File: src/rtl/clock_control.sv
// Run/stop/single-step controller producing the divided CPU clock from the board oscillator.
// Define CLOCK_CONTROL_CYCLE_COUNT_EN to add o_cycles, a count of o_clk rising edges.
module clock_control #(
  parameter int DIV_WIDTH       = 24,
  parameter int DEFAULT_DIV     = 130000,
  parameter int DEBOUNCE_CYCLES = 65535
) (
  input  logic                 i_clk,
  input  logic                 i_rst_n,
  input  logic                 i_run_btn,
  input  logic                 i_step_btn,
  input  logic                 i_cpu_halt,
  input  logic                 i_div_load,
  input  logic [DIV_WIDTH-1:0] i_div_value,
  output logic                 o_clk,
  output logic                 o_running,
  output logic                 o_halted,
  output logic                 o_step_done
`ifdef CLOCK_CONTROL_CYCLE_COUNT_EN
  ,
  output logic [31:0]          o_cycles
`endif
);

  typedef enum logic [2:0] {STOPPED, RUN, DRAIN, STEP, HALTED} state_t;

  localparam logic [15:0]          DB_LAST   = 16'(DEBOUNCE_CYCLES - 1);
  localparam logic [DIV_WIDTH-1:0] DIV_RESET = DIV_WIDTH'(DEFAULT_DIV);
  localparam logic [DIV_WIDTH-1:0] ONE       = DIV_WIDTH'(1);

  // bit 0 = Run button, bit 1 = Step button
  logic [1:0]  sync1, sync2, level, level_q;
  logic [15:0] db_cnt [2];
  logic        run_ev, step_ev;

  state_t               state, state_nxt;
  logic                 clk_nxt, halt_tgt, halt_tgt_nxt, done_nxt, stop_halt, tick;
  logic [DIV_WIDTH-1:0] cnt, cnt_nxt, div, div_nxt;

  always_ff @(posedge i_clk or negedge i_rst_n) begin
    if (!i_rst_n) begin
      sync1     <= '0;
      sync2     <= '0;
      level     <= '0;
      level_q   <= '0;
      db_cnt[0] <= '0;
      db_cnt[1] <= '0;
    end else begin
      sync1   <= {i_step_btn, i_run_btn};
      sync2   <= sync1;
      level_q <= level;
      for (int i = 0; i < 2; i++) begin
        if (sync2[i] == level[i]) begin
          db_cnt[i] <= '0;
        end else if (db_cnt[i] == DB_LAST) begin
          level[i]  <= sync2[i];
          db_cnt[i] <= '0;
        end else begin
          db_cnt[i] <= db_cnt[i] + 16'd1;
        end
      end
    end
  end

  assign run_ev  = level[0] & ~level_q[0];
  assign step_ev = level[1] & ~level_q[1];

  // A load restarts the current phase, so it also suppresses a toggle due this cycle.
  assign tick      = (cnt == div - ONE) && !i_div_load;
  assign stop_halt = halt_tgt | i_cpu_halt;

  always_comb begin
    state_nxt    = state;
    clk_nxt      = o_clk;
    cnt_nxt      = cnt + ONE;
    div_nxt      = div;
    halt_tgt_nxt = halt_tgt;
    done_nxt     = 1'b0;
    case (state)
      STOPPED: begin
        clk_nxt = 1'b0;
        cnt_nxt = '0;
        if (run_ev) begin
          state_nxt = RUN;
        end else if (step_ev) begin
          state_nxt    = STEP;
          clk_nxt      = 1'b1;
          halt_tgt_nxt = 1'b0;
        end
      end
      RUN: begin
        if ((run_ev || i_cpu_halt) && !o_clk) begin
          state_nxt = i_cpu_halt ? HALTED : STOPPED;
          cnt_nxt   = '0;
        end else if (run_ev || i_cpu_halt) begin
          // high phase is never truncated: finish it in DRAIN unless it ends right now
          halt_tgt_nxt = i_cpu_halt;
          if (tick) begin
            clk_nxt   = 1'b0;
            cnt_nxt   = '0;
            state_nxt = i_cpu_halt ? HALTED : STOPPED;
          end else begin
            state_nxt = DRAIN;
          end
        end else if (tick) begin
          clk_nxt = !o_clk;
          cnt_nxt = '0;
        end
      end
      DRAIN: begin
        halt_tgt_nxt = stop_halt;
        if (tick) begin
          clk_nxt   = 1'b0;
          cnt_nxt   = '0;
          state_nxt = stop_halt ? HALTED : STOPPED;
        end
      end
      STEP: begin
        halt_tgt_nxt = stop_halt;
        if (tick) begin
          cnt_nxt = '0;
          if (o_clk) begin
            clk_nxt = 1'b0;
          end else begin
            state_nxt = stop_halt ? HALTED : STOPPED;
            done_nxt  = !stop_halt;
          end
        end
      end
      HALTED: begin
        clk_nxt = 1'b0;
        cnt_nxt = '0;
      end
      default: begin
        state_nxt = STOPPED;
        clk_nxt   = 1'b0;
        cnt_nxt   = '0;
      end
    endcase
    if (i_div_load) begin
      div_nxt = (i_div_value == '0) ? ONE : i_div_value;
      cnt_nxt = '0;
    end
  end

  always_ff @(posedge i_clk or negedge i_rst_n) begin
    if (!i_rst_n) begin
      state       <= STOPPED;
      o_clk       <= 1'b0;
      cnt         <= '0;
      div         <= DIV_RESET;
      halt_tgt    <= 1'b0;
      o_step_done <= 1'b0;
    end else begin
      state       <= state_nxt;
      o_clk       <= clk_nxt;
      cnt         <= cnt_nxt;
      div         <= div_nxt;
      halt_tgt    <= halt_tgt_nxt;
      o_step_done <= done_nxt;
    end
  end

  assign o_running = (state == RUN) || (state == DRAIN);
  assign o_halted  = (state == HALTED);

`ifdef CLOCK_CONTROL_CYCLE_COUNT_EN
  always_ff @(posedge i_clk or negedge i_rst_n) begin
    if (!i_rst_n) begin
      o_cycles <= '0;
    end else if (clk_nxt && !o_clk) begin
      o_cycles <= o_cycles + 32'd1;
    end
  end
`endif

endmodule

File: config.mk
export PLATFORM = ihp-sg13g2
export DESIGN_NAME = clock_control
export DESIGN_NICKNAME = d
export VERILOG_FILES = /design/src/rtl/clock_control.sv
export SDC_FILE = /design/constraint.sdc
export NUM_CORES = 1
export LEC_CHECK = 0
export ABC_AREA = 1
export BUFFER_PORTS_ARGS = -buffer_cell sg13g2_buf_2
export CAP_MARGIN = 20
export CORE_ASPECT_RATIO = 0.7
export CORE_UTILIZATION = 50
export CTS_BUF_LIST = sg13g2_buf_4 sg13g2_buf_8
export CTS_CLUSTER_DIAMETER = 30
export DETAILED_ROUTE_END_ITERATION = 16
export PLACE_DENSITY = 0.74
export SLEW_MARGIN = 20
export SYNTH_ARGS = -nofsm -noshare
export SYNTH_HDL_FRONTEND = slang
export SYNTH_SLANG_ARGS = --single-unit
export TNS_END_PERCENT = 30
File: constraint.sdc
create_clock -name i_clk -period 3.24 [get_ports i_clk]
set_clock_uncertainty 0.05 [all_clocks]
set_input_delay 0.486 -clock i_clk [delete_from_list [all_inputs] [get_ports i_clk]]
set_output_delay 0.486 -clock i_clk [all_outputs]
set_load 0.01 [all_outputs]
# --- Yosys cells after proc, flatten, opt, wreduce, memory -nomap -nowiden ---
# Cells that the tools add are included.
totals:
  register_bits: 94
  latch_bits: 0
  ram_bits: 0
  rom_bits: 0
  mem_count: 0
op_classes:
  addsub: 4
  multipliers: 0
  div_mod_pow: 0
  order_cmp: 0
  n_eq_ne: 19
  shift: 0
  muxes: 35
  bitwise_logic: 8
  reduce_logical: 16
ops:
  columns: ["cell", "n"]
  rows:
  - ["two-way mux 24 bit", 4]
  - ["two-way mux 16 bit", 4]
  - ["one-hot mux 24 bit (2 select lines)", 1]
  - ["adder 16 x 1 -> 16 bit, second input constant", 2]
  - ["== test 16 bit, second input constant", 2]
  - ["two-way mux 3 bit", 10]
  - ["adder 24 x 1 -> 24 bit, second input constant", 1]
  - ["== test 24 bit", 1]
  - ["logical NOT 24 bit", 1]
  - ["subtractor 24 x 1 -> 24 bit, second input constant", 1]
  - ["one-hot mux 3 bit (5 select lines)", 1]
  - ["inequality test 2 bit, second input constant", 7]
  - ["two-way mux 1 bit", 13]
  - ["inequality test 3 bit, second input constant", 3]
  - ["== test 3 x 2 -> 1 bit, second input constant", 2]
  - ["one-hot mux 1 bit (3 select lines)", 2]
  - ["AND reduction 2 bit", 3]
  - ["AND reduction 6 bit", 1]
  - ["NOT 1 bit", 5]
  - ["AND reduction 5 bit", 1]
  - ["== test 3 x 1 -> 1 bit, second input constant", 1]
  - ["== test 3 bit, second input constant", 1]
  - ["logical NOT 1 bit", 3]
  - ["logical NOT 3 bit", 1]
  - ["7 further kinds", 11]

# --- Depth between registers and ports, before layout ---
# Gate-level depths: netlist of run 1.
depth:
  depth_word: 7
  depth_mapped: 26
  depth_no_buf: 25

# --- Least setup slack after synthesis of run 1 ---
# No wires, ideal clock.
synth_timing:
  kind: "flip-flop to flip-flop"
  start: "register cnt[0]"
  end: "register cnt[23]"
  arrival_ns: 2.165
  slack_ns: 0.901
  stages_incl_launch_ff: 27
  synth_period_minus_slack_ns: 2.339
  cell_sequence: "dfrbpq_1 -> nand2_2 -> nor3_2 -> nand2_1 -> nor2_2 -> inv_1 -> nor2_2 -> inv_2 -> nor3_2 -> nand2_1 -> nor2_2 -> inv_1 -> nor2_2 -> inv_1 -> nor2_2 -> and2_1 -> buf_2 -> nand3_1 -> nor2_2 -> nand2_1 -> nor2_2 -> nand2_2 -> nor2_2 -> and2_1 -> nand2_1 -> xor2_1 -> nor2_1"
synth_via:
  elab_chain_cells: 6
  word_cells_on_any_way: 7
  classes_between: "add/sub (1); eq/ne (1); mux (4); reduce/logical (1)"
synth_lines:
  columns: ["item", "line_no", "text"]
  rows:
  - ["from (decl)", "38", "logic [DIV_WIDTH-1:0] cnt, cnt_nxt, div, div_nxt;"]
  - ["from (signal assigned)", "157", "cnt <= cnt_nxt;"]
  - ["parallel branches: the longest is 2 deep, another holds adder 24 x 1 -> 24 bit", null, null]
  - ["two-way mux 24 bit *", null, null]
  - ["two-way mux 24 bit", "92", "if ((run_ev || i_cpu_halt) && !o_clk) begin"]
  - ["one-hot mux 24 bit (2 select lines) *", "79", "case (state)"]
  - ["two-way mux 24 bit *", "140", "if (i_div_load) begin"]
  - ["via cnt_nxt[23]", "38", null]
# Mark *: on every way through the listed nets, which the timed path passes.
# A chain may end at the register's enable or synchronous reset.

# --- Worst setup path in the final report of run 1 ---
layout_timing:
  start: "register div[1]"
  end: "register cnt[1]"
layout_via:
  elab_chain_cells: 7
layout_lines:
  columns: ["item", "line_no", "text"]
  rows:
  - ["from (decl)", "38", null]
  - ["from (signal assigned)", "158", "div <= div_nxt;"]
  - ["subtractor 24 x 1 -> 24 bit *", "69", "assign tick = (cnt == div - ONE) && !i_div_load;"]
  - ["== test 24 bit *", "69", null]
  - ["logical AND 1 bit *", "69", null]
  - ["two-way mux 24 bit *", null, null]
  - ["two-way mux 24 bit", "92", null]
  - ["one-hot mux 24 bit (2 select lines) *", "79", null]
  - ["two-way mux 24 bit *", "140", null]
  - ["via cnt_nxt[1]", "38", null]
# The timed path passes the listed nets; every way through them passes the cells marked *.

==> flow_results.xml, run 1 <==
<?xml version="1.0" encoding="UTF-8"?>
<metrics>
  <group name="outcome">
    <metric name="run_status" unit="">complete, but fails checks</metric>
    <metric name="failing_checks" unit="">max-fanout violations</metric>
  </group>
  <group name="clock_network">
    <metric name="clkTransAtPathRegs" unit="ns">0.03</metric>
    <metric name="number_of_sinks_driven_by_the_clock_tree" unit="">94</metric>
    <metric name="tritoncts.num_buffers" unit="">17</metric>
    <metric name="postCtsSetupRepairBufs" unit="">0</metric>
    <metric name="clk_path_buf_depth" unit="">2</metric>
    <metric name="clk_root_buffer_cell" unit="">sg13g2_buf_8</metric>
    <metric name="ctsHoldBuffers" unit="">0</metric>
    <metric name="cts_tree" unit="">done</metric>
    <metric name="cts_repair_resize_count" unit="">0</metric>
    <metric name="clk-insertion-delay-late" unit="ns">0.23</metric>
    <metric name="clock_tree.htree_level_count" unit="">4</metric>
  </group>
  <group name="yosys">
    <metric name="main_area_contributors_after_synthesis" unit="">sg13g2_dfrbpq_1 (52%), sg13g2_nand2_1 (8.8%), sg13g2_nor2_1 (5.9%), sg13g2_xnor2_1 (4.6%), sg13g2_inv_1 (4.5%)</metric>
    <metric name="synth.yosys.warnings" unit="">1</metric>
    <metric name="yosys-top-cells-count" unit="">sg13g2_nand2_1 (108), sg13g2_dfrbpq_1 (94), sg13g2_inv_1 (74), sg13g2_nor2_1 (72), sg13g2_nor3_1 (36)</metric>
    <metric name="number_of_instances_in_the_synthesized_netlist" unit="">593</metric>
    <metric name="post_synth.cell_area_avg" unit="µm²">15.1</metric>
    <metric name="yosys_register_bits" unit="">94</metric>
    <metric name="synth.yosys.seq_area_share" unit="%">51.6</metric>
    <metric name="post_synth_num_cell_types" unit="">30</metric>
    <metric name="synth_area_leader_cell" unit="">sg13g2_dfrbpq_1</metric>
    <metric name="syn-cell-area" unit="µm²">8930</metric>
    <metric name="mappedNetlistNets" unit="">623</metric>
    <metric name="synth_ff_type" unit="">sg13g2_dfrbpq_1</metric>
    <metric name="synth_most_common_cell" unit="">sg13g2_nand2_1</metric>
    <metric name="synth_top_area_share" unit="%">51.6</metric>
  </group>
  <group name="power_and_ir_drop">
    <metric name="ir_drop_worst_vdd" unit="mV">2.01</metric>
    <metric name="sum_of_internal_switching_and_leakage_power" unit="mW">2.38</metric>
    <metric name="leakage" unit="nW">525</metric>
    <metric name="cellPowerDensity" unit="nW/µm²">244</metric>
  </group>
  <group name="die">
    <metric name="floorplan.core_area" unit="µm²">17500</metric>
    <metric name="start_util" unit="%">51.1</metric>
    <metric name="die_w" unit="µm">195</metric>
    <metric name="rows" unit="">29</metric>
    <metric name="full_die_area" unit="µm²">28600</metric>
    <metric name="tapCellCount" unit="">0</metric>
    <metric name="dieHeight" unit="µm">147</metric>
    <metric name="num_io_pins" unit="">34</metric>
  </group>
  <group name="grt">
    <metric name="grt_antenna_before_repair" unit="">0</metric>
    <metric name="grt_overflow" unit="">0</metric>
    <metric name="grt_first_pass_wirelength" unit="mm">23.5</metric>
    <metric name="grt_start_max_net_pins" unit="">17</metric>
    <metric name="number_of_global_route_vias_before_repair" unit="">4071</metric>
    <metric name="grt.total_usage" unit="%">6.87</metric>
  </group>
  <group name="place">
    <metric name="gpl.final_weighted_congestion" unit="">0.483</metric>
    <metric name="detailed_place.area" unit="µm²">9320</metric>
    <metric name="port_buffers" unit="">33</metric>
    <metric name="place.detailed.hpwl" unit="mm">10.9</metric>
  </group>
  <group name="detailed_routing">
    <metric name="number_of_optimization_iterations_in_the_first_detailed_route_pass" unit="">4</metric>
    <metric name="detail_route.vias_per_cell" unit="">5.90</metric>
    <metric name="detail_route.iter0.violations" unit="">204</metric>
    <metric name="postRouteWirelength" unit="mm">13.7</metric>
    <metric name="detail-route-antenna-nets" unit="">0</metric>
    <metric name="drc_errors" unit="">0</metric>
    <metric name="num_vias" unit="">3901</metric>
    <metric name="avgRoutedWirePerCell" unit="µm">20.8</metric>
  </group>
  <group name="worst_setup_path">
    <metric name="worst_setup_path_start_kind" unit="">register</metric>
    <metric name="max_stage_delay" unit="ns">0.25</metric>
    <metric name="critPathSlowestCell" unit="">sg13g2_nand4_1</metric>
    <metric name="crit_arrival" unit="ns">2.94</metric>
    <metric name="worst_setup_path_end_kind" unit="">register</metric>
    <metric name="critical_path_required" unit="ns">3.29</metric>
    <metric name="reg2reg_slack" unit="ns">0.35</metric>
    <metric name="worst_r2r_path_depth" unit="">18</metric>
    <metric name="crit-reg2reg-capture" unit="">cnt[1]</metric>
    <metric name="regToRegStartpoint" unit="">div[1]</metric>
    <metric name="crit_path_cell_trace" unit="">nor2_2 -&gt; nand4_1 -&gt; nor3_2 -&gt; nand4_1 -&gt; nor3_2 -&gt; nand4_1 -&gt; nor3_2 -&gt; nand3_1 -&gt; nor2_1 -&gt; nand2_2 -&gt; nand3_1 -&gt; nand2_1 -&gt; nor3_1 -&gt; nand3_1 -&gt; o21ai_1 -&gt; nand2b_2 -&gt; buf_1 -&gt; nor2_1</metric>
    <metric name="worstSetupPathType" unit="">register to register</metric>
    <metric name="critPathMaxFanout" unit="">8</metric>
  </group>
  <group name="timing">
    <metric name="worst_slew_pin_slew" unit="ns">0.261</metric>
    <metric name="rsz0062_at_grt" unit="">no</metric>
    <metric name="setup_tns" unit="ns">0</metric>
    <metric name="max_slew_margin" unit="%">89.6</metric>
    <metric name="fanout_violations" unit="">1</metric>
    <metric name="finalCritPeriodShare" unit="%">89.1</metric>
    <metric name="max_slew_vio_count" unit="">0</metric>
    <metric name="report.final.hold_viol_count" unit="">0</metric>
    <metric name="finalWorstPathRequiredPeriod" unit="ns">2.89</metric>
    <metric name="achievable-frequency" unit="MHz">346</metric>
    <metric name="report.final.setup_viol" unit="">0</metric>
  </group>
  <group name="min_path">
    <metric name="min_delay_worst_endpoint" unit="">sync2[1]</metric>
    <metric name="launch_instance_of_the_worst_min_delay_path" unit="">sync1[1]</metric>
    <metric name="worst_hold_path.num_cells" unit="">0</metric>
    <metric name="holdCritPathClass" unit="">register to register</metric>
  </group>
  <group name="cells_and_area">
    <metric name="antenna_cells_inserted" unit="">0</metric>
    <metric name="final_net_count" unit="">691</metric>
    <metric name="synthToLayoutAreaGrowth" unit="%">8.96</metric>
    <metric name="layout.cell_area.non_filler" unit="µm²">9730</metric>
    <metric name="layout-drive-gt1-share" unit="%">12.4</metric>
  </group>
  <group name="flow_run">
    <metric name="max_cap_violations" unit="">0</metric>
  </group>
</metrics>
flip-flops by register name, indices dropped and copies added (netlist names):
signal	flops
db_cnt	32
state	3
cnt	24
halt_tgt	1
o_step_done	1
sync2	2
level_q	2
sync1	2
div	24
o_clk	1
level	2
power by group:
| group | switching [mW] | internal (mW) | total (mW) |
|---|---|---|---|
| logic | 0.0664 | 0.0454 | 0.112 |
| clock network | 0.271 | 0.384 | 0.655 |
| registers | 0.0178 | 1.59 | 1.61 |
| total | 0.355 | 2.02 | 2.38 |
layer usage:
layer   track usage, %  wire (µm)
Metal3            11.1       6230
Metal5               0          0
Metal2            17.1       7150
Metal4               0        346
placed cells by master, fill, tap and decap left out:
| cell type | count |
|---|---|
| sg13g2_nor4_1 | 16 |
| sg13g2_nand2b_1 | 12 |
| sg13g2_a22oi_1 | 2 |
| sg13g2_nor2b_1 | 12 |
| sg13g2_inv_1 | 76 |
| sg13g2_nand3b_1 | 1 |
| sg13g2_xnor2_1 | 28 |
| sg13g2_and3_1 | 1 |
| sg13g2_buf_2 | 33 |
| sg13g2_nand3_1 | 23 |
| sg13g2_nor2_1 | 72 |
| sg13g2_dfrbpq_1 | 94 |
| sg13g2_mux2_1 | 5 |
| sg13g2_nor2_2 | 20 |
| sg13g2_and4_1 | 1 |
| sg13g2_a21oi_1 | 22 |
| sg13g2_a21o_1 | 1 |
| sg13g2_nand2_2 | 4 |
| sg13g2_nand4_1 | 13 |
| sg13g2_nor3_2 | 5 |
| sg13g2_nand2_1 | 108 |
| sg13g2_inv_2 | 1 |
| sg13g2_xor2_1 | 6 |
| sg13g2_nand2b_2 | 2 |
| sg13g2_and2_1 | 3 |
| sg13g2_nor3_1 | 36 |
| sg13g2_o21ai_1 | 18 |
| sg13g2_buf_8 | 17 |
| sg13g2_buf_1 | 29 |
worst max-delay path, delay by kind of cell (launching register included):
kind | cells | cell delay (ns)
buffers and inverters | 1 | 0.23
AO/OA/AOI/OAI | 1 | 0.13
AND/OR/NAND/NOR | 16 | 2.14
flip-flops | 1 | 0.20
stage by stage:
stage / instances / hold slack, ns / util (%) / setup slack [ns]
floorplan: 593 / 0.134 / - / 0.901
global placement: 642 / 0.136 / 53.4 / 0.496
detailed placement: 642 / 0.140 / 53.4 / 0.352
CTS: 661 / 0.148 / 55.7 / 0.332
global route: 661 / 0.152 / 55.7 / 0.0589
finish: 661 / 0.145 / 55.7 / 0.353
layout make-up:
class	instances	area, µm²
multi-input combinational	411	3800
inverter	75	410
clock buffer	17	401
sequential	94	4600
fill	970	7740
timing repair buffer	62	510
clock inverter	2	10.9
worst max-delay path by stage:
stage | startpoint | endpoint | depth (start not counted)
6_report | div[1] | cnt[1] | 18
4_1_cts | div[1] | cnt[1] | 18
3_3_place_gp | div[1] | cnt[0] | 18
5_1_grt | div[1] | cnt[1] | 18
2_1_floorplan | cnt[0] | cnt[23] | 26
3_5_place_dp | div[1] | cnt[1] | 18
cells by family (layout without fill, tap and decap cells):
group,Yosys count,count (layout),synth area share (%)
AND/OR/NAND/NOR,329,329,31.5
flip-flops,94,94,51.6
buffers and inverters,88,156,5.95
AO/OA/AOI/OAI,43,43,4.45
XOR/XNOR,34,34,5.53
multiplexers,5,5,1.02
Power figures use the tool's default switching activity.
==> run 2, diff against run 1 <==
--- a/config.mk
+++ b/config.mk
@@ -6,14 +6,14 @@
 export NUM_CORES = 1
 export LEC_CHECK = 0
 export ABC_AREA = 1
-export BUFFER_PORTS_ARGS = -buffer_cell sg13g2_buf_2
 export CAP_MARGIN = 20
 export CORE_ASPECT_RATIO = 0.7
 export CORE_UTILIZATION = 50
 export CTS_BUF_LIST = sg13g2_buf_4 sg13g2_buf_8
 export CTS_CLUSTER_DIAMETER = 30
 export DETAILED_ROUTE_END_ITERATION = 16
-export PLACE_DENSITY = 0.74
+export DONT_BUFFER_PORTS = 1
+export PLACE_DENSITY = 0.72
 export SLEW_MARGIN = 20
 export SYNTH_ARGS = -nofsm -noshare
 export SYNTH_HDL_FRONTEND = slang
==> run 2 against run 1 <==
  * The run still ends with max-fanout violations unresolved
  * Sequential cell count is the same
  * Cell count shrank 8.2%
  * Final area shrank 4.6%
  * Critical path type unchanged
==> flow_results.xml, run 2 (synthesized netlist as in run 1, its figures left out) <==
<?xml version="1.0" encoding="UTF-8"?>
<metrics>
  <group name="outcome">
    <metric name="run_status" unit="">complete, but fails checks</metric>
    <metric name="failing_checks" unit="">max-fanout violations</metric>
  </group>
  <group name="power_and_ir_drop">
    <metric name="cellPowerDensity" unit="nW/µm²">253</metric>
    <metric name="leakage" unit="nW">553</metric>
    <metric name="netSwitchingFraction" unit="%">14.3</metric>
    <metric name="p_comb_share" unit="%">3.1</metric>
    <metric name="ir_drop_worst_vdd" unit="mV">2.93</metric>
    <metric name="intPower" unit="mW">2.01</metric>
    <metric name="power.switching" unit="µW">335</metric>
    <metric name="sequential_power_share" unit="%">68.7</metric>
    <metric name="pwr-share-clk" unit="%">28.2</metric>
  </group>
  <group name="clock_network">
    <metric name="clk-insertion-delay-late" unit="ns">0.23</metric>
    <metric name="ctsHoldBuffers" unit="">0</metric>
    <metric name="clk_root_buffer_cell" unit="">sg13g2_buf_8</metric>
    <metric name="cts_tree" unit="">done</metric>
    <metric name="clock_tree.htree_level_count" unit="">4</metric>
    <metric name="clk_path_buf_depth" unit="">2</metric>
    <metric name="tritoncts.num_buffers" unit="">17</metric>
    <metric name="number_of_sinks_driven_by_the_clock_tree" unit="">94</metric>
    <metric name="cts_repair_resize_count" unit="">0</metric>
    <metric name="clkTransAtPathRegs" unit="ns">0.03</metric>
  </group>
  <group name="place">
    <metric name="detailed_place.area" unit="µm²">8850</metric>
    <metric name="place.detailed.hpwl" unit="mm">10.1</metric>
    <metric name="gpl.final_weighted_congestion" unit="">0.475</metric>
    <metric name="port_buffers" unit="">0</metric>
  </group>
  <group name="timing">
    <metric name="report.final.hold_viol_count" unit="">0</metric>
    <metric name="max_slew_margin" unit="%">88.6</metric>
    <metric name="rsz0062_at_grt" unit="">no</metric>
    <metric name="finalWorstPathRequiredPeriod" unit="ns">2.94</metric>
    <metric name="setup_tns" unit="ns">0</metric>
    <metric name="max_slew_vio_count" unit="">0</metric>
    <metric name="achievable-frequency" unit="MHz">341</metric>
    <metric name="fanout_violations" unit="">1</metric>
    <metric name="worst_slew_pin_slew" unit="ns">0.287</metric>
    <metric name="report.final.setup_viol" unit="">0</metric>
    <metric name="finalCritPeriodShare" unit="%">90.6</metric>
  </group>
  <group name="detailed_routing">
    <metric name="metal3_wirelength" unit="mm">6.16</metric>
    <metric name="detail_route.iter0.violations" unit="">249</metric>
    <metric name="wl_metal2" unit="mm">7.26</metric>
    <metric name="postRouteWirelength" unit="mm">13.7</metric>
    <metric name="num_vias" unit="">3731</metric>
    <metric name="detail_route.vias_per_cell" unit="">6.15</metric>
    <metric name="avgRoutedWirePerCell" unit="µm">22.6</metric>
    <metric name="metal4RoutedLength" unit="µm">253</metric>
    <metric name="number_of_optimization_iterations_in_the_first_detailed_route_pass" unit="">6</metric>
    <metric name="drc_errors" unit="">0</metric>
    <metric name="detail-route-antenna-nets" unit="">0</metric>
  </group>
  <group name="grt">
    <metric name="grt_overflow" unit="">0</metric>
    <metric name="grt_start_max_net_pins" unit="">95</metric>
    <metric name="grt.total_usage" unit="%">6.78</metric>
    <metric name="grt_antenna_before_repair" unit="">0</metric>
    <metric name="grt_first_pass_wirelength" unit="mm">22.6</metric>
    <metric name="number_of_global_route_vias_before_repair" unit="">3847</metric>
  </group>
  <group name="cells_and_area">
    <metric name="final_util" unit="%">53.1</metric>
    <metric name="final_net_count" unit="">637</metric>
    <metric name="regs_by_ff_count" unit="">db_cnt x32, cnt x24, div x24</metric>
    <metric name="max_flop_register" unit="">db_cnt</metric>
    <metric name="antenna_cells_inserted" unit="">0</metric>
    <metric name="layout-drive-gt1-share" unit="%">8.24</metric>
    <metric name="layout.cell_area.non_filler" unit="µm²">9280</metric>
    <metric name="mostFrequentLayoutCell" unit="">sg13g2_nand2_1</metric>
    <metric name="highest_count_cells_in_the_layout_ignoring_fill_and_taps" unit="">sg13g2_nand2_1 (108), sg13g2_dfrbpq_1 (94), sg13g2_inv_1 (76)</metric>
    <metric name="synthToLayoutAreaGrowth" unit="%">3.92</metric>
    <metric name="largest_reg_flops" unit="">32</metric>
  </group>
  <group name="worst_setup_path">
    <metric name="max_stage_delay" unit="ns">0.22</metric>
    <metric name="crit_arrival" unit="ns">3.00</metric>
    <metric name="worst_setup_path_start_kind" unit="">register</metric>
    <metric name="crit_path_cell_trace" unit="">nor2_2 -&gt; nand4_1 -&gt; nor3_2 -&gt; nand4_1 -&gt; buf_2 -&gt; nor3_2 -&gt; nand4_1 -&gt; nor3_2 -&gt; nand3_1 -&gt; nor2_1 -&gt; nand2_2 -&gt; nand3_1 -&gt; nand2_1 -&gt; nor3_1 -&gt; nand3_1 -&gt; buf_1 -&gt; o21ai_1 -&gt; nand2b_2 -&gt; buf_1 -&gt; nor2_1</metric>
    <metric name="critical_path.n_buffers_inverters" unit="">3</metric>
    <metric name="critPathSlowestCell" unit="">sg13g2_buf_1</metric>
    <metric name="worst_setup_path_end_kind" unit="">register</metric>
    <metric name="critPathMaxFanout" unit="">8</metric>
    <metric name="critical_path_required" unit="ns">3.30</metric>
    <metric name="worstSetupPathType" unit="">register to register</metric>
    <metric name="path_delay_family" unit="">simple AND/OR/NAND/NOR gates</metric>
  </group>
  <group name="die">
    <metric name="rows" unit="">29</metric>
    <metric name="full_die_area" unit="µm²">28600</metric>
    <metric name="die_w" unit="µm">195</metric>
    <metric name="floorplan.core_area" unit="µm²">17500</metric>
    <metric name="num_io_pins" unit="">34</metric>
    <metric name="start_util" unit="%">51.1</metric>
    <metric name="tapCellCount" unit="">0</metric>
    <metric name="dieHeight" unit="µm">147</metric>
  </group>
  <group name="min_path">
    <metric name="holdCritPathClass" unit="">register to register</metric>
  </group>
  <group name="flow_run">
    <metric name="max_cap_violations" unit="">0</metric>
  </group>
</metrics>
[run 2: changes by cell type in the layout (fill, tap and decap cells not counted), sizes merged]
cell,delta
buf,-54
[run 2: final timing paths]
| kind | start | to | slack [ns] | cells after the start |
|---|---|---|---|---|
| max | div[0] | cnt[2] | 0.30 | 20 |
| min | sync1[0] | sync2[0] | 0.14 | 0 |
| max reg2reg | div[0] | cnt[2] | 0.30 | 20 |
| min reg2reg | sync1[0] | sync2[0] | 0.14 | 0 |
| max in group asynchronous | i_rst_n | state[2] | 2.72 | 0 |
| min in group asynchronous | i_rst_n | db_cnt[28] | 0.32 | 0 |
[run 2: per-stage QoR]
step	power, mW	setup slack (ns)	cells	hold slack [ns]
CTS	2.36	0.257	605	0.145
global placement	1.69	0.417	586	0.134
global route	2.42	0.0447	607	0.152
floorplan	1.69	0.901	593	0.134
detailed placement	1.70	0.269	586	0.136
finish	2.35	0.303	607	0.143
[run 2: metal layers]
layer   global-route usage, %  vias to the layer above  part of all wire (%)
Metal1                      -                     2002                     -
Metal2                   16.7                     1675                    53
Metal4                 0.0632                        2                   1.8
Metal5                      0                        -                  0.10
Metal3                   11.1                       52                    45
[run 2: cell type report]
type / count / area, µm²
clock buffers: 17 / 401
fillers: 964 / 8190
clock inverters: 2 / 10.9
repair buffers: 8 / 59.9
inverters: 75 / 410
flip-flops and latches: 94 / 4600
multi-input cells: 411 / 3800
[run 2: power groups by stage]
stage	clock network, mW	logic [mW]	registers, mW
6_report	0.661	0.0727	1.61
5_1_grt	0.725	0.0823	1.61
4_1_cts	0.677	0.0724	1.61
3_5_place_dp	0	0.0725	1.63
3_3_place_gp	0	0.0679	1.63
2_1_floorplan	0	0.0654	1.62
[run 2: what timing repair did]
| action | CTS | global route |
|---|---|---|
| setup buffers | 0 | 2 |
| endpoints found under the hold margin | 0 | 0 |
| endpoints found under the setup margin | 0 | 8 |
==> run 3, diff against run 2 <==
==> constraint.sdc (replaced) <==
create_clock -name i_clk -period 3.24 [get_ports i_clk]
set_clock_uncertainty 0.05 [all_clocks]
set_input_delay 0.972 -clock i_clk [delete_from_list [all_inputs] [get_ports i_clk]]
set_output_delay 0.972 -clock i_clk [all_outputs]
set_load 0.01 [all_outputs]
==> run 3 against run 2 <==
  * The flow still finishes with violations (max-fanout violations)
  * Critical path type unchanged
  * Wire length is 1.9% lower
  * Die area unchanged
  * Highest routed layer unchanged
  * Clock-buffer cell count unchanged
  * Maximum frequency up 3.3%
==> flow_results.xml, run 3 (synthesized netlist as in run 1, its figures left out) <==
<?xml version="1.0" encoding="UTF-8"?>
<metrics>
  <group name="grt">
    <metric name="grt.total_usage" unit="%">6.64</metric>
    <metric name="grt_overflow" unit="">0</metric>
    <metric name="grt_start_max_net_pins" unit="">95</metric>
    <metric name="number_of_global_route_vias_before_repair" unit="">3768</metric>
    <metric name="grt_first_pass_wirelength" unit="mm">22.4</metric>
    <metric name="grt_antenna_before_repair" unit="">0</metric>
  </group>
  <group name="clock_network">
    <metric name="tritoncts.num_buffers" unit="">17</metric>
    <metric name="clk_root_buffer_cell" unit="">sg13g2_buf_8</metric>
    <metric name="cts_repair_resize_count" unit="">0</metric>
    <metric name="clk_path_buf_depth" unit="">2</metric>
    <metric name="clock_tree.htree_level_count" unit="">4</metric>
    <metric name="clkTransAtPathRegs" unit="ns">0.03</metric>
    <metric name="clk-insertion-delay-late" unit="ns">0.23</metric>
    <metric name="postCtsSetupRepairBufs" unit="">0</metric>
    <metric name="cts_tree" unit="">done</metric>
    <metric name="number_of_sinks_driven_by_the_clock_tree" unit="">94</metric>
    <metric name="ctsHoldBuffers" unit="">0</metric>
  </group>
  <group name="power_and_ir_drop">
    <metric name="power.switching" unit="µW">336</metric>
    <metric name="pwr-share-clk" unit="%">28.2</metric>
    <metric name="leakage" unit="nW">549</metric>
    <metric name="cellPowerDensity" unit="nW/µm²">253</metric>
    <metric name="p_comb_share" unit="%">3.1</metric>
    <metric name="sum_of_internal_switching_and_leakage_power" unit="mW">2.35</metric>
    <metric name="netSwitchingFraction" unit="%">14.3</metric>
    <metric name="sequential_power_share" unit="%">68.7</metric>
    <metric name="ir_drop_worst_vdd" unit="mV">7.73</metric>
    <metric name="intPower" unit="mW">2.01</metric>
  </group>
  <group name="timing">
    <metric name="report.final.hold_viol_count" unit="">0</metric>
    <metric name="fanout_violations" unit="">1</metric>
    <metric name="achievable-frequency" unit="MHz">352</metric>
    <metric name="finalCritPeriodShare" unit="%">87.7</metric>
    <metric name="worst_slew_pin_slew" unit="ns">0.267</metric>
    <metric name="max_slew_vio_count" unit="">0</metric>
    <metric name="finalWorstPathRequiredPeriod" unit="ns">2.84</metric>
    <metric name="max_slew_margin" unit="%">89.3</metric>
    <metric name="report.final.setup_viol" unit="">0</metric>
    <metric name="setup_tns" unit="ns">0</metric>
    <metric name="rsz0062_at_grt" unit="">no</metric>
  </group>
  <group name="detailed_routing">
    <metric name="drc_errors" unit="">0</metric>
    <metric name="num_vias" unit="">3670</metric>
    <metric name="number_of_optimization_iterations_in_the_first_detailed_route_pass" unit="">5</metric>
    <metric name="detail_route.iter0.violations" unit="">214</metric>
    <metric name="postRouteWirelength" unit="mm">13.4</metric>
    <metric name="detail_route.vias_per_cell" unit="">6.07</metric>
    <metric name="avgRoutedWirePerCell" unit="µm">22.2</metric>
    <metric name="detail-route-antenna-nets" unit="">0</metric>
  </group>
  <group name="worst_setup_path">
    <metric name="worst_r2r_path_depth" unit="">18</metric>
    <metric name="worst_setup_path_start_kind" unit="">register</metric>
    <metric name="critical_path_required" unit="ns">3.29</metric>
    <metric name="worst_setup_path_end_kind" unit="">register</metric>
    <metric name="worstSetupPathType" unit="">register to register</metric>
    <metric name="critPathMaxFanout" unit="">8</metric>
    <metric name="crit_arrival" unit="ns">2.90</metric>
  </group>
  <group name="cells_and_area">
    <metric name="synthToLayoutAreaGrowth" unit="%">3.76</metric>
    <metric name="largest_reg_flops" unit="">32</metric>
    <metric name="layout-drive-gt1-share" unit="%">8.26</metric>
    <metric name="antenna_cells_inserted" unit="">0</metric>
    <metric name="regs_by_ff_count" unit="">db_cnt x32, cnt x24, div x24</metric>
    <metric name="max_flop_register" unit="">db_cnt</metric>
    <metric name="final_net_count" unit="">635</metric>
    <metric name="highest_count_cells_in_the_layout_ignoring_fill_and_taps" unit="">sg13g2_nand2_1 (108), sg13g2_dfrbpq_1 (94), sg13g2_inv_1 (76)</metric>
    <metric name="mostFrequentLayoutCell" unit="">sg13g2_nand2_1</metric>
    <metric name="n_fill_cell" unit="">993</metric>
  </group>
  <group name="outcome">
    <metric name="failing_checks" unit="">max-fanout violations</metric>
    <metric name="run_status" unit="">complete, but fails checks</metric>
  </group>
  <group name="min_path">
    <metric name="worst_hold_path.num_cells" unit="">0</metric>
    <metric name="holdCritPathClass" unit="">register to register</metric>
  </group>
  <group name="place">
    <metric name="place.detailed.hpwl" unit="mm">9.90</metric>
    <metric name="gpl.final_weighted_congestion" unit="">0.470</metric>
    <metric name="port_buffers" unit="">0</metric>
  </group>
  <group name="die">
    <metric name="full_die_area" unit="µm²">28600</metric>
    <metric name="floorplan.core_area" unit="µm²">17500</metric>
    <metric name="rows" unit="">29</metric>
    <metric name="tapCellCount" unit="">0</metric>
    <metric name="dieHeight" unit="µm">147</metric>
    <metric name="start_util" unit="%">51.1</metric>
    <metric name="die_w" unit="µm">195</metric>
    <metric name="num_io_pins" unit="">34</metric>
  </group>
  <group name="flow_run">
    <metric name="max_cap_violations" unit="">0</metric>
  </group>
</metrics>
## run 3: worst paths after layout
path,startpoint,endpoint,slack (ns)
setup / recovery,div[1],cnt[2],0.40
hold / removal,sync1[1],sync2[1],0.14
setup reg to reg,div[1],cnt[2],0.40
hold reg to reg,sync1[1],sync2[1],0.14
max in group asynchronous,i_rst_n,o_step_done,2.24
min in group asynchronous,i_rst_n,sync1[0],0.81
## run 3: area by class of cell
class                           instances  area [µm²]  share of cell area [%]
Sequential cell                        94        4600                    49.7
Multi-Input combinational cell        411        3800                    41.0
Clock buffer                           17         401                    4.33
Timing Repair Buffer                    6        45.4                   0.489
Inverter                               75         410                    4.42
Clock inverter                          2        10.9                   0.117
## run 3: critical path, cell delays in order, from the launching register on
cell             delay, ns
sg13g2_dfrbpq_1       0.20
sg13g2_nor2_2         0.11
sg13g2_nand4_1        0.18
sg13g2_nor3_2         0.17
sg13g2_nand4_1        0.25
sg13g2_nor3_2         0.14
sg13g2_nand4_1        0.21
sg13g2_nor3_2         0.15
sg13g2_nand3_1        0.18
sg13g2_nor2_1         0.11
sg13g2_nand2_2        0.08
sg13g2_nand2_1        0.04
sg13g2_nand2_1        0.08
sg13g2_xnor2_1        0.11
sg13g2_nand3_1        0.07
sg13g2_o21ai_1        0.12
sg13g2_nand2b_2       0.23
sg13g2_buf_2          0.18
sg13g2_nor2_1         0.06
## run 3: metrics by stage
stage | hold WS (ns) | setup WS [ns] | instance area, µm² | util (%) | instances
6_report | 0.142 | 0.397 | 9270 | 53.1 | 605
2_1_floorplan | 0.134 | 0.469 | 8930 | - | 593
4_1_cts | 0.143 | 0.375 | 9270 | 53.1 | 605
3_3_place_gp | 0.135 | 0.287 | 8860 | 50.7 | 586
3_5_place_dp | 0.134 | 0.214 | 8860 | 50.7 | 586
5_1_grt | 0.147 | 0.0637 | 9270 | 53.1 | 605
## run 3: power by group through the flow
stage          clock network (mW)  registers, mW  logic, mW
5_1_grt                     0.722           1.61     0.0836
2_1_floorplan                   0           1.62     0.0654
3_3_place_gp                    0           1.63     0.0704
6_report                    0.663           1.61     0.0729
4_1_cts                     0.682           1.61     0.0729
3_5_place_dp                    0           1.63     0.0722
## run 3: per-layer routing
layer | share of wire [%] | routed length [µm] | GRT usage [%] | up-vias
Metal1 | - | - | - | 1994
Metal2 | 53 | 7090 | 16.4 | 1621
Metal4 | 2.1 | 277 | 0 | 2
Metal3 | 45 | 6050 | 10.8 | 53
Metal5 | 0.045 | 6 | 0 | -
